## src/rtl/l1_bus_unit.sv

```systemverilog
// Cache-side bus interface unit: runs L1-D single and line requests as 64-bit beats on a
// req/ack memory bus and returns refill beats, completion and error pulses to the L1.
module l1_bus_unit #(
  parameter int unsigned ADDR_WIDTH = 24,
  parameter int unsigned LINE_BEATS = 2048,
  parameter int unsigned TIMEOUT    = 255
) (
  input  logic                  clk,
  input  logic                  rst,
  input  logic                  write_through_req,
  input  logic                  read_req,
  input  logic                  read_line_req,
  input  logic                  write_line_req,
  input  logic [3:0]            L1_size,
  input  logic [63:0]           pa,
  input  logic [63:0]           wt_data,
  output logic [63:0]           line_data,
  output logic [10:0]           addr_count,
  output logic                  line_write,
  output logic                  cache_entry_refill,
  output logic                  trans_rdy,
  output logic                  bus_error,
  output logic                  mem_req,
  output logic                  mem_we,
  output logic [ADDR_WIDTH-1:0] mem_addr,
  output logic [7:0]            mem_bsel,
  output logic [63:0]           mem_wdata,
  input  logic [63:0]           mem_rdata,
  input  logic                  mem_ack,
  input  logic                  mem_err
);

  localparam int unsigned OFF_BITS = $clog2(LINE_BEATS) + 3;
  localparam int unsigned BW       = $clog2(LINE_BEATS) + 1;
  localparam int unsigned TW       = (TIMEOUT > 1) ? $clog2(TIMEOUT) : 1;
  localparam int unsigned TMO_LAST = (TIMEOUT == 0) ? 0 : TIMEOUT - 1;
  localparam logic [ADDR_WIDTH-1:0] LINE_MASK = {ADDR_WIDTH{1'b1}} << OFF_BITS;

  typedef enum logic [2:0] {
    StIdle, StSrd, StSwr, StLrd, StLwrFetch, StLwrBeat, StErr
  } state_e;

  state_e                state_q, state_d;
  logic [BW-1:0]         beat_q, beat_d;
  logic [TW-1:0]         tmo_q, tmo_d;
  logic [ADDR_WIDTH-1:0] base_q, base_d;
  logic [63:0]           line_data_d, mem_wdata_d;
  logic [10:0]           addr_count_d;
  logic                  line_write_d, refill_d, trans_rdy_d, bus_error_d;
  logic                  mem_req_d, mem_we_d;
  logic [ADDR_WIDTH-1:0] mem_addr_d;
  logic [7:0]            mem_bsel_d;

  logic [7:0]            size_mask;
  logic [3:0]            size_bytes;
  logic                  size_ok;
  logic [7:0]            single_bsel;
  logic                  timed_out, resp_ok, resp_fail;
  logic                  unused_pa;

  assign unused_pa = ^pa[63:ADDR_WIDTH];

  always_comb begin
    size_mask  = 8'h00;
    size_bytes = 4'd0;
    case (L1_size)
      4'b0001: begin size_mask = 8'h01; size_bytes = 4'd1; end
      4'b0010: begin size_mask = 8'h03; size_bytes = 4'd2; end
      4'b0100: begin size_mask = 8'h0F; size_bytes = 4'd4; end
      4'b1000: begin size_mask = 8'hFF; size_bytes = 4'd8; end
      default: ;
    endcase
    // The access must fit inside the addressed 8-byte word.
    size_ok     = (size_bytes != 4'd0) && (({1'b0, pa[2:0]} + size_bytes) <= 4'd8);
    single_bsel = size_mask << pa[2:0];
  end

  assign timed_out = (TIMEOUT != 0) && (tmo_q == TW'(TMO_LAST)) && !mem_ack;
  assign resp_ok   = mem_req && mem_ack && !mem_err;
  assign resp_fail = mem_req && (mem_err || timed_out);

  always_comb begin
    state_d      = state_q;
    beat_d       = beat_q;
    base_d       = base_q;
    tmo_d        = mem_req ? tmo_q + TW'(1) : '0;
    line_data_d  = line_data;
    addr_count_d = addr_count;
    mem_req_d    = mem_req;
    mem_we_d     = mem_we;
    mem_addr_d   = mem_addr;
    mem_bsel_d   = mem_bsel;
    mem_wdata_d  = mem_wdata;
    line_write_d = 1'b0;
    refill_d     = 1'b0;
    trans_rdy_d  = 1'b0;
    bus_error_d  = 1'b0;

    case (state_q)
      StIdle: begin
        if (write_line_req || read_line_req || read_req || write_through_req) begin
          addr_count_d = '0;
          beat_d       = '0;
          base_d       = pa[ADDR_WIDTH-1:0] & LINE_MASK;
          if (write_line_req) begin
            state_d    = StLwrFetch;
            mem_we_d   = 1'b1;
            mem_bsel_d = 8'hFF;
          end else if (read_line_req) begin
            state_d    = StLrd;
            mem_req_d  = 1'b1;
            mem_we_d   = 1'b0;
            mem_addr_d = pa[ADDR_WIDTH-1:0] & LINE_MASK;
            mem_bsel_d = 8'hFF;
          end else if (!size_ok) begin
            state_d     = StErr;
            bus_error_d = 1'b1;
          end else begin
            state_d    = read_req ? StSrd : StSwr;
            mem_req_d  = 1'b1;
            mem_we_d   = !read_req;
            mem_addr_d = {pa[ADDR_WIDTH-1:3], 3'b000};
            mem_bsel_d = single_bsel;
            if (!read_req) mem_wdata_d = wt_data;
          end
        end
      end
      StSrd: begin
        if (resp_ok) begin
          line_data_d = mem_rdata;
          trans_rdy_d = 1'b1;
          mem_req_d   = 1'b0;
          state_d     = StIdle;
        end
      end
      StSwr: begin
        if (resp_ok) begin
          trans_rdy_d = 1'b1;
          mem_req_d   = 1'b0;
          state_d     = StIdle;
        end
      end
      StLrd: begin
        if (mem_req) begin
          if (resp_ok) begin
            line_data_d  = mem_rdata;
            line_write_d = 1'b1;
            addr_count_d = 11'(beat_q);
            beat_d       = beat_q + BW'(1);
            mem_req_d    = 1'b0;
          end
        end else if (beat_q == BW'(LINE_BEATS)) begin
          refill_d    = 1'b1;
          trans_rdy_d = 1'b1;
          state_d     = StIdle;
        end else begin
          mem_req_d  = 1'b1;
          mem_addr_d = base_q + ADDR_WIDTH'({beat_q, 3'b000});
        end
      end
      // One cycle of addr_count before the beat covers the L1 SRAM read latency.
      StLwrFetch: state_d = StLwrBeat;
      StLwrBeat: begin
        if (!mem_req) begin
          mem_req_d   = 1'b1;
          mem_wdata_d = wt_data;
          mem_addr_d  = base_q + ADDR_WIDTH'({beat_q, 3'b000});
        end else if (resp_ok) begin
          mem_req_d = 1'b0;
          if (beat_q == BW'(LINE_BEATS - 1)) begin
            trans_rdy_d = 1'b1;
            state_d     = StIdle;
          end else begin
            beat_d       = beat_q + BW'(1);
            addr_count_d = addr_count + 11'd1;
            state_d      = StLwrFetch;
          end
        end
      end
      StErr:   state_d = StIdle;
      default: state_d = StIdle;
    endcase

    if (state_q != StIdle && resp_fail) begin
      state_d      = StErr;
      mem_req_d    = 1'b0;
      bus_error_d  = 1'b1;
      line_write_d = 1'b0;
      trans_rdy_d  = 1'b0;
      refill_d     = 1'b0;
    end
  end

  always_ff @(posedge clk or posedge rst) begin
    if (rst) begin
      state_q            <= StIdle;
      beat_q             <= '0;
      tmo_q              <= '0;
      base_q             <= '0;
      line_data          <= '0;
      addr_count         <= '0;
      line_write         <= 1'b0;
      cache_entry_refill <= 1'b0;
      trans_rdy          <= 1'b0;
      bus_error          <= 1'b0;
      mem_req            <= 1'b0;
      mem_we             <= 1'b0;
      mem_addr           <= '0;
      mem_bsel           <= '0;
      mem_wdata          <= '0;
    end else begin
      state_q            <= state_d;
      beat_q             <= beat_d;
      tmo_q              <= tmo_d;
      base_q             <= base_d;
      line_data          <= line_data_d;
      addr_count         <= addr_count_d;
      line_write         <= line_write_d;
      cache_entry_refill <= refill_d;
      trans_rdy          <= trans_rdy_d;
      bus_error          <= bus_error_d;
      mem_req            <= mem_req_d;
      mem_we             <= mem_we_d;
      mem_addr           <= mem_addr_d;
      mem_bsel           <= mem_bsel_d;
      mem_wdata          <= mem_wdata_d;
    end
  end

endmodule
```

## config.mk

```make
export PLATFORM = ihp-sg13g2
export DESIGN_NAME = l1_bus_unit
export DESIGN_NICKNAME = d
export VERILOG_FILES = /design/src/rtl/l1_bus_unit.sv
export SDC_FILE = /design/constraint.sdc
export NUM_CORES = 1
export LEC_CHECK = 0
export BUFFER_PORTS_ARGS = -buffer_cell sg13g2_buf_2
export CAP_MARGIN = 20
export CORE_MARGIN = 20
export CORE_UTILIZATION = 35
export CTS_CLUSTER_SIZE = 6
export DETAILED_ROUTE_END_ITERATION = 6
export PLACE_DENSITY = 0.61
export SLEW_MARGIN = 20
export SYNTH_ARGS = -nofsm -noshare
export SYNTH_HDL_FRONTEND = slang
export SYNTH_SLANG_ARGS = --single-unit
```

## constraint.sdc

```tcl
create_clock -name clk -period 12.3 [get_ports clk]
set_input_delay 1.23 -clock clk [delete_from_list [all_inputs] [get_ports clk]]
set_output_delay 1.23 -clock clk [all_outputs]
set_load 0.02 [all_outputs]
```

# --- Word-level counts from Yosys, hierarchy flattened ---
# Cells that the tools add are included.
word_totals:
  regBits: 210
  output_inout_bits: 177
  in_bits: 204
  elab_cells: 170
classes:
  add_sub_neg: 5
  n_eq_ne: 34
  n_mux: 84
  n_shift: 1
  magnitude_cmp: 1
  reduce_logical: 30
op_table:
  columns: ["op", "n"]
  rows:
  - ["$mux W64", 8]
  - ["$pmux W64 S2", 2]
  - ["$mux W24", 7]
  - ["$mux W12", 6]
  - ["$pmux W24 S3", 1]
  - ["$mux W11", 6]
  - ["$pmux W12 S3", 1]
  - ["$mux W3", 11]
  - ["$pmux W11 S3", 1]
  - ["$mux W8", 4]
  - ["$pmux W8 S4", 1]
  - ["$mux W1", 31]
  - ["$ne A2 B2 Y1 const B", 13]
  - ["$add A24 B15 Y24", 1]
  - ["$ne A3 B3 Y1 const B", 7]
  - ["$reduce_and A7 Y1", 3]
  - ["$pmux W4 S4", 1]
  - ["$pmux W3 S5", 1]
  - ["$add A12 B1 Y12 const B", 1]
  - ["$eq A12 B11 Y1 const B", 1]
  - ["$eq A12 B12 Y1 const B", 1]
  - ["$add A11 B1 Y11 const B", 1]
  - ["$reduce_bool A3 Y1", 3]
  - ["$add A8 B1 Y8 const B", 1]
  - ["other kinds (28)", 42]

# --- Longest topological paths before layout ---
# Gate-level depths: netlist of run 1.
depth:
  word_depth: 11
  depth_mapped: 10
  mapped_depth_nobuf: 6

# --- Worst setup path before layout of run 1 ---
# OpenSTA, ideal clock, no wires.
synth_path:
  path_kind: "input to register"
  startpoint: "input L1_size[3]"
  endpoint: "register mem_addr[10]"
  stages: 9
  setup_slack_ns: 9.964
  t_arrival_ns: 2.214
  n_path_buf: 3
  cell_sequence: "buf_8 -> nor2b_1 -> buf_8 -> nand2_1 -> nand3_1 -> a221oi_1 -> nand2b_2 -> buf_8 -> mux2_1"
synth_via:
  elab_chain_cells: 7
  word_cells_on_any_way: 11
  classes_between: "add/sub (1); order compare (1); eq/ne (5); mux (1); reduce/logical (3)"
synth_rtl:
  columns: ["element", "line_no", "source"]
  rows:
  - ["start, declared", "14", "input logic [3:0] L1_size,"]
  - ["$eq A4 B4 Y1 (tied with other cells)", "66", "case (L1_size)"]
  - ["$pmux W4 S4 *", "66", null]
  - ["$add A3 B4 Y4", "74", "size_ok = (size_bytes != 4'd0) && (({1'b0, pa[2:0]} + size_bytes) <= 4'd8);"]
  - ["$le A4 B4 Y1", "74", null]
  - ["$logic_and A1 B1 Y1 *", "74", null]
  - ["$ne A3 B3 Y1 (no source line) *", null, null]
  - ["$reduce_and A7 Y1 (no source line) *", null, null]
  - ["end signal, assigned", "224", "mem_addr <= mem_addr_d;"]
  - ["end, declared", "25", "output logic [ADDR_WIDTH-1:0] mem_addr,"]
# Mark *: on every way between the ends. The rest lies on a longest branch, timed or not.
# A chain may end at the register's enable or synchronous reset.

# --- Final worst setup path of run 1 ---
layout_path:
  startpoint: "input L1_size[1]"
  endpoint: "register mem_wdata[10]"
layout_via:
  elab_chain_cells: 7
  word_cells_on_any_way: 11
  classes_between: "add/sub (1); order compare (1); eq/ne (5); mux (1); reduce/logical (3)"
layout_rtl:
  columns: ["element", "line_no", "source"]
  rows:
  - ["$eq A4 B4 Y1 (tied with other cells)", "66", null]
  - ["$pmux W4 S4 *", "66", null]
  - ["$add A3 B4 Y4", "74", null]
  - ["$le A4 B4 Y1", "74", null]
  - ["$logic_and A1 B1 Y1 *", "74", null]
  - ["$ne A2 B2 Y1 (no source line) *", null, null]
  - ["$reduce_and A7 Y1 (no source line) *", null, null]
  - ["end signal, assigned", "226", "mem_wdata <= mem_wdata_d;"]
  - ["end, declared", "27", "output logic [63:0] mem_wdata,"]
# Marks and branches as above.

==> qor.csv, run 1 <==
metric,value,unit
pwr dens,127,nW/um^2
largest area contributor in the netlist,dfrbpq_1,
worst hold slack,294,ps
CTS buffer count,44,
Max Root-Sink Buffers,3,
NetSw,712,uW
Final Hold Viols,0,
maximum clock frequency,291,MHz
main flop type after synthesis,dfrbpq_1,
"FF+latch count, synth",207,
clk sinks,207,
Post-Syn Instances,859,
Synth top area share,55.9,%
count of cell types in the netlist,40,
setup_tns,0,ps
diode count,0,
global route overflow,0,
CP Capture Type,flip-flop,
"wirelength, routed",40.5,mm
R2R Path Start,state_q[2]$_DFFE_PP0P_,
Setup crit start,L1_size[1],
share of cells above drive strength 1,32.2,%
WP data required,12470,ps
max-slew violations,0,
height of the chip,268,um
P_int,2160,uW
most frequent cells in the layout,"buf_2, dfrbpq_1, mux2_1",
Crit Path Max Fanout,8,
Reg area,10100,um^2
IO Pins,381,
clock transition at the registers of the reported paths,20,ps
fill count,2964,
GRT Total Usage,7.16,%
first-pass GRT wire length,59.8,mm
switching share of power,24.8,%
initial antenna violation count,0,
Setup CP Type,input port to flip-flop,
period utilization,27.9,%
core footprint,50700,um^2
drt first-iter violations,298,
vias per cell,5.99,
slew margin rel.,81.1,%
Worst Hold Launch,mem_bsel[1]$_DFFE_PP0P_,
CTS tree,built,
Nets,1462,
routed via count,7560,
status,"complete, no violations",
RSZ-0062 raised after global routing,no,
CP startpoint kind,input port,
final setup fails,0,
non-filler instance count after layout,1262,
Worst Tran Pin Value,474,ps
hold buffers post-CTS,0,
WL per Instance,32.1,um
DPL Wire Length,32.6,mm
Static Leak,1.92,uW
Period minus WS final,3440,ps
Taps Inserted,0,
htree depth,3,
Setup Buffers After CTS,0,
HP Class,flip-flop to flip-flop,
worst hold path depth,2,
Worst EP arrival,3610,ps
DP Cell Count,1212,
Port Buffers,337,
largest net degree at the start of global routing,9,
Detailed Routing Iterations Pass 1,4,
clock root buffer,buf_8,
"commonest non-fill, non-tap cell in the layout",buf_2,
max capacitance violation total,0,
die area,71700,um^2
R2R setup slack,9970,ps
post-CTS sizing,0,
die extent in x,268,um
register area share after synthesis,55.9,%
max-fanout violation count,0,
Initial Util,35.8,%
RePlAce Congestion,0.582,
Comb pwr share,25.7,%
cell area after synthesis,18200,um^2
number of global-route vias before repair,8057,
DRC viols,0,
worst skew pair latency,290,ps
dominant cells by area after synthesis,"dfrbpq_1, mux2_1, o21ai_1",
syn avg cell area,21.1,um^2
peak supply drop,862,uV
final setup skew,8.35,ps
synthesis-to-finish area growth,25.1,%
Routed Antenna Nets,0,
warnings from Yosys,1,
row count,59,
area occupied by multi-input gates,6700,um^2
worst-case reg-to-reg path depth,9,
Reg power frac,48.0,%
Clock Power Share,26.3,%
==> sequential cells by signal, summed over array words and instances, names as in the netlist <==
signal              flops
base_q                 10
line_write              1
mem_req                 1
mem_we                  1
bus_error               1
mem_bsel                8
tmo_q                   8
mem_addr               21
mem_wdata              64
line_data              64
beat_q                 12
trans_rdy               1
addr_count             11
cache_entry_refill      1
state_q                 3
==> logic make-up (layout without fill, tap and decap cells) <==
group / count (synthesis) / in the layout / synth area share (%)
other: 1 / 3 / 0.0400
buffers and inverters: 94 / 495 / 7.18
xor gates and xnor gates: 19 / 19 / 1.52
and+or+nand+nor: 212 / 212 / 10.3
AOI/OAI and AO/OA: 163 / 163 / 8.79
DFF: 207 / 207 / 55.9
muxes: 163 / 163 / 16.3
==> synth_stat cells (3+ instances only) <==
master,number
a21o_1,12
a21oi_1,31
a221oi_1,4
a22oi_1,26
and2_1,10
and3_1,3
buf_1,20
buf_16,8
buf_2,11
buf_4,13
buf_8,15
dfrbpq_1,207
inv_1,24
inv_2,3
mux2_1,163
nand2_1,59
nand2b_1,14
nand2b_2,3
nand3_1,16
nand3b_1,5
nand4_1,7
nor2_1,54
nor2_2,3
nor2b_1,7
nor3_1,7
nor4_1,7
nor4_2,3
o21ai_1,89
or2_1,3
or2_2,3
xnor2_1,8
xor2_1,11
==> per-layer routing <==
| layer | GRT usage, % | share of wire, % | routed length, um | vias up |
|---|---|---|---|---|
| Metal4 | 0 | 0.92 | 373 | 0 |
| Metal2 | 16.7 | 51 | 20800 | 3518 |
| Metal5 | 0 | 0 | 0 | - |
| Metal1 | - | - | - | 3964 |
| Metal3 | 12.4 | 48 | 19400 | 78 |
==> power by group through the flow <==
stage	combinational, uW	sequential (uW)	clock, uW
6_report	740	1380	756
5_1_grt	797	1400	793
4_1_cts	749	1380	765
3_5_place_dp	746	1390	0
3_3_place_gp	744	1380	0
2_1_floorplan	372	1510	0
==> cell type report <==
| type | count | share of cell area, % |
|---|---|---|
| inverter | 27 | 0.671 |
| timing repair buffer | 418 | 16.1 |
| tie | 3 | 0.0959 |
| sequential | 207 | 44.7 |
| clock buffer | 50 | 9.03 |
| multi-input combinational | 557 | 29.5 |
==> worst max-delay path: stages <==
cell and delay (ps):
buf_2 80, buf_1 160, xor2_1 130, a22oi_1 190, nand2b_1 120, a22oi_1 110
a22oi_1 410, buf_1 300, buf_1 170, buf_1 230, buf_1 270, mux2_1 210
==> stage by stage <==
step	util [%]	power [uW]	setup slack, ps	instance area, um^2
3_3_place_gp	40.7	2120	8540	20700
2_1_floorplan	-	1880	7350	18200
4_1_cts	44.8	2900	8820	22700
3_5_place_dp	40.7	2130	8500	20700
6_report	44.8	2880	8860	22700
5_1_grt	44.8	2990	8590	22700
==> path summary, 6_finish.rpt <==
| kind | to |
|---|---|
| worst max-delay path | mem_wdata[10]$_DFFE_PP0P_ |
| worst min-delay path | mem_bsel[1]$_DFFE_PP0P_ |
| worst max register to register | mem_wdata[10]$_DFFE_PP0P_ |
| worst min register to register | mem_bsel[1]$_DFFE_PP0P_ |
| max in group asynchronous | line_data[3]$_DFFE_PP0P_ |
| min in group asynchronous | mem_wdata[55]$_DFFE_PP0P_ |
Power figures use the tool's default switching activity.
==> inputs of run 2 (changes only) <==
- clock period: 12.3 -> 3.4 ns (I/O delays scaled with it)
==> qor.csv, run 2 (synthesis results as in run 1) <==
metric,value,unit
status,"complete, no violations",
Crit Path Max Fanout,8,
Metal4 Use GR,0.0239,%
Reg area,10100,um^2
CP startpoint kind,input port,
biggest regs,"line_data (64), mem_wdata (64), mem_addr (21)",
initial antenna violation count,0,
CP Capture Type,flip-flop,
vias per cell,5.94,
IO Pins,381,
period utilization,58.1,%
setup_tns,0,ps
fill count,2952,
largest net degree at the start of global routing,9,
die area,71700,um^2
Worst Tran Pin Value,489,ps
GRT Total Usage,7.26,%
WL Metal4,593,um
Taps Inserted,0,
slew margin rel.,80.5,%
Final Cell Area,22800,um^2
Period minus WS final,1970,ps
Routed Antenna Nets,0,
global route overflow,0,
CP max stage delay,410,ps
maximum clock frequency,507,MHz
clk sinks,207,
post-CTS sizing,0,
GRT Max-Usage Layer,Metal2,
RePlAce Congestion,0.593,
WP data required,3580,ps
max-slew violations,0,
row count,59,
Nets,1471,
Metal3 GRT Util,12.5,%
height of the chip,268,um
placed inst area,20800,um^2
CTS buffer count,44,
drt first-iter violations,317,
synthesis-to-finish area growth,25.7,%
final setup skew,5.86,ps
Final Hold Viols,0,
htree depth,3,
"commonest non-fill, non-tap cell in the layout",buf_2,
number of global-route vias before repair,8074,
die extent in x,268,um
"wirelength, routed",40.7,mm
Total Power,10400,uW
crit path max-delay cell type,a22oi_1,
worst skew pair latency,300,ps
first-pass GRT wire length,60.4,mm
Metal3 WL post-DR,19.4,mm
crit-path cells,buf_2 -> buf_1 -> nand2b_2 -> o21ai_1 -> a221oi_1 -> a22oi_1 -> a22oi_1 -> buf_8 -> buf_1 -> mux2_1,
share of cells above drive strength 1,32.4,%
routed via count,7551,
hold buffers post-CTS,0,
Setup CP Type,input port to flip-flop,
Worst EP arrival,2150,ps
Port Buffers,337,
DRC viols,0,
DPL Wire Length,32.9,mm
diode count,0,
WL per Instance,32.1,um
Global Route Metal2 Usage,17.0,%
Max Root-Sink Buffers,3,
clock transition at the registers of the reported paths,20,ps
peak supply drop,6250,uV
max capacitance violation total,0,
Static Leak,1.92,uW
final setup fails,0,
pwr dens,457,nW/um^2
Setup Buffers After CTS,0,
max-fanout violation count,0,
Initial Util,35.8,%
Detailed Routing Iterations Pass 1,4,
routed length on Metal2,20.8,mm
CTS tree,built,
core footprint,50700,um^2
area occupied by multi-input gates,6700,um^2
clock root buffer,buf_8,
HP Class,input port to flip-flop,
most frequent cells in the layout,"buf_2, dfrbpq_1, mux2_1",
RSZ-0062 raised after global routing,no,
==> run 2: cell type report <==
cell class	instances	share of cell area (%)
clock buffer	50	8.99
inverter	27	0.676
multi-input combinational	557	29.4
sequential	207	44.5
tie	3	0.0954
timing repair buffer	427	16.4
==> run 2: final timing paths <==
kind | start | end | slack, ps | cells after the start
worst max-delay path | L1_size[0] | mem_wdata[19]$_DFFE_PP0P_ | 1430 | 10
worst min register to register | mem_bsel[6]$_DFFE_PP0P_ | mem_bsel[6]$_DFFE_PP0P_ | 290 | 2
max in group asynchronous | rst | line_data[46]$_DFFE_PP0P_ | 2040 | 6
min in group asynchronous | rst | mem_wdata[19]$_DFFE_PP0P_ | 520 | 3
worst min-delay path | pa[17] | base_q[17]$_DFFE_PP0P_ | 210 | 3
worst max register to register | mem_req$_DFFE_PP0P_ | line_data[46]$_DFFE_PP0P_ | 1430 | 8
==> run 2: per-layer routing <==
metal | vias up | share of wire (%)
Metal1 | 3981 | -
Metal2 | 3491 | 51
Metal3 | 79 | 48
Metal4 | 0 | 1.5
Metal5 | - | 0
==> run 2: where the power goes <==
group / switching, uW / total (uW) / internal [uW]
logic: 1420 / 2700 / 1270
clock network: 818 / 2730 / 1910
registers: 344 / 4990 / 4650
==> run 2: worst max-delay path, delay by kind of cell <==
| family | cells | cell delay (ps) |
|---|---|---|
| buf+inv | 4 | 650 |
| simple gates | 1 | 160 |
| mux | 1 | 210 |
| compound gates | 4 | 790 |
==> run 2: through the flow <==
step | std cells | util (%) | hold WS (ps) | worst slack, ps
6_report | 1271 | 45.0 | 210 | 1430
3_3_place_gp | 1221 | 40.9 | 291 | 1110
2_1_floorplan | 861 | - | 299 | 1070
3_5_place_dp | 1221 | 40.9 | 293 | 1070
4_1_cts | 1271 | 45.0 | 175 | 1400
5_1_grt | 1271 | 45.0 | 176 | 1230
==> inputs of run 3 (changes only) <==
- PLACE_DENSITY: 0.61 -> 0.64
- clock period: 3.4 -> 1.8 ns (I/O delays scaled with it)
==> qor.csv, run 3 (synthesis results as in run 1) <==
metric,value,unit
Global Route Metal2 Usage,16.7,%
htree depth,3,
Routed Antenna Nets,0,
Total Power,19800,uW
IO Pins,381,
setup_tns,0,ps
Final Hold Viols,0,
most frequent cells in the layout,"buf_2, dfrbpq_1, mux2_1",
Port Buffers,337,
Crit Path Max Fanout,8,
WL per Instance,31.9,um
die extent in x,268,um
worst hold slack,60.5,ps
crit-path cells,and4_1 -> nand4_1 -> nor4_2 -> or2_1 -> buf_8 -> buf_1 -> o21ai_1 -> o21ai_1,
largest net degree at the start of global routing,9,
PnR worst setup slack,160,ps
max-slew violations,0,
crit path max-delay cell type,dfrbpq_1,
clk sinks,207,
DPL Wire Length,33.4,mm
worst skew pair latency,300,ps
share of cells above drive strength 1,33.4,%
Clock Power Share,26.1,%
RePlAce Congestion,0.591,
crit-path leading delay family,simple AND/OR/NAND/NOR gates,
HP Class,input port to flip-flop,
"wirelength, routed",41.4,mm
RSZ-0062 raised after global routing,no,
fill count,2939,
initial antenna violation count,0,
max-fanout violation count,0,
hold buffers post-CTS,0,
number of global-route vias before repair,8256,
die area,71700,um^2
final setup fails,0,
peak supply drop,11000,uV
Max Root-Sink Buffers,3,
Comb pwr share,26.4,%
core footprint,50700,um^2
clock root buffer,buf_8,
post-CTS sizing,0,
pwr dens,857,nW/um^2
drt first-iter violations,286,
CTS buffer count,44,
Setup CP Type,flip-flop to flip-flop,
Initial Util,35.8,%
CP Buf/Inv Count,2,
Nets,1497,
Metal3 GRT Util,12.9,%
biggest regs,"line_data (64), mem_wdata (64), mem_addr (21)",
"commonest non-fill, non-tap cell in the layout",buf_2,
final core occ,45.6,%
GRT Total Usage,7.32,%
CP max stage delay,250,ps
Setup Buffers After CTS,0,
maximum clock frequency,610,MHz
Period minus WS final,1640,ps
status,"complete, no violations",
CP Capture Type,flip-flop,
GRT Max-Usage Layer,Metal2,
WP data required,1960,ps
Metal4 Use GR,0,%
period utilization,91.1,%
NetSw,4930,uW
vias per cell,5.99,
R2R Path Start,beat_q[3]$_DFFE_PP0P_,
Worst Hold Launch,pa[17],
row count,59,
Setup crit start,beat_q[3]$_DFFE_PP0P_,
height of the chip,268,um
CP startpoint kind,flip-flop,
CTS tree,built,
Static Leak,1.90,uW
Detailed Routing Iterations Pass 1,4,
DRC viols,0,
Most Frequent Cell on Critical Path,o21ai_1,
P_int,14900,uW
routed via count,7764,
slew margin rel.,84.1,%
global route overflow,0,
Taps Inserted,0,
synthesis-to-finish area growth,27.5,%
max capacitance violation total,0,
clock transition at the registers of the reported paths,20,ps
Reg power frac,47.5,%
first-pass GRT wire length,61.2,mm
Worst Tran Pin Value,398,ps
Worst EP arrival,1800,ps
Place WS,50.7,ps
switching share of power,24.9,%
final setup skew,10.7,ps
diode count,0,
run 3: cell count changes in the layout (fill, tap and decap cells not counted), sizes merged:
cell and change:
buf +26
run 3: final timing paths:
check                      cells after the start                   endpoint  slack (ps)
setup / recovery                               8  addr_count[4]$_DFFE_PP0P_         160
hold / removal                                 3     base_q[17]$_DFFE_PP0P_          60
setup reg to reg                               8  addr_count[4]$_DFFE_PP0P_         160
hold reg to reg                                2    mem_bsel[7]$_DFFE_PP0P_         300
max in group asynchronous                      5    mem_bsel[4]$_DFFE_PP0P_        1090
min in group asynchronous                      3  line_data[18]$_DFFE_PP0P_         210
run 3: tightest hold or removal path: cells and delay by family:
kind | cells | cell delay (ps)
buf+inv | 1 | 70
simple gates | 1 | 30
compound gates | 1 | 40
run 3: layout make-up:
cell class,count,area (um^2),area share (%)
clock buffer,50,2050,8.86
inverter,27,158,0.682
multi-input combinational,557,6700,29.0
sequential,207,10100,43.8
tie,3,21.8,0.0941
timing repair buffer,453,4070,17.6
run 3: power groups by stage:
stage	Clock (uW)	Sequential, uW	Combinational (uW)
global route	5390	9570	5620
global placement	0	9430	5230
CTS	5210	9440	5280
detailed placement	0	9460	5260
finish	5170	9420	5230
floorplan	0	10300	2540
run 3: stage by stage:
stage          std cells  cell area, um^2
6_report            1297            23100
3_5_place_dp        1247            21100
2_1_floorplan        861            18200
5_1_grt             1297            23100
4_1_cts             1297            23100
3_3_place_gp        1247            21100
run 3: layer usage:
| metal | up-vias | routed length [um] |
|---|---|---|
| Metal2 | 3622 | 20700 |
| Metal1 | 4049 | - |
| Metal4 | 0 | 448 |
| Metal3 | 93 | 20300 |
| Metal5 | - | 0 |
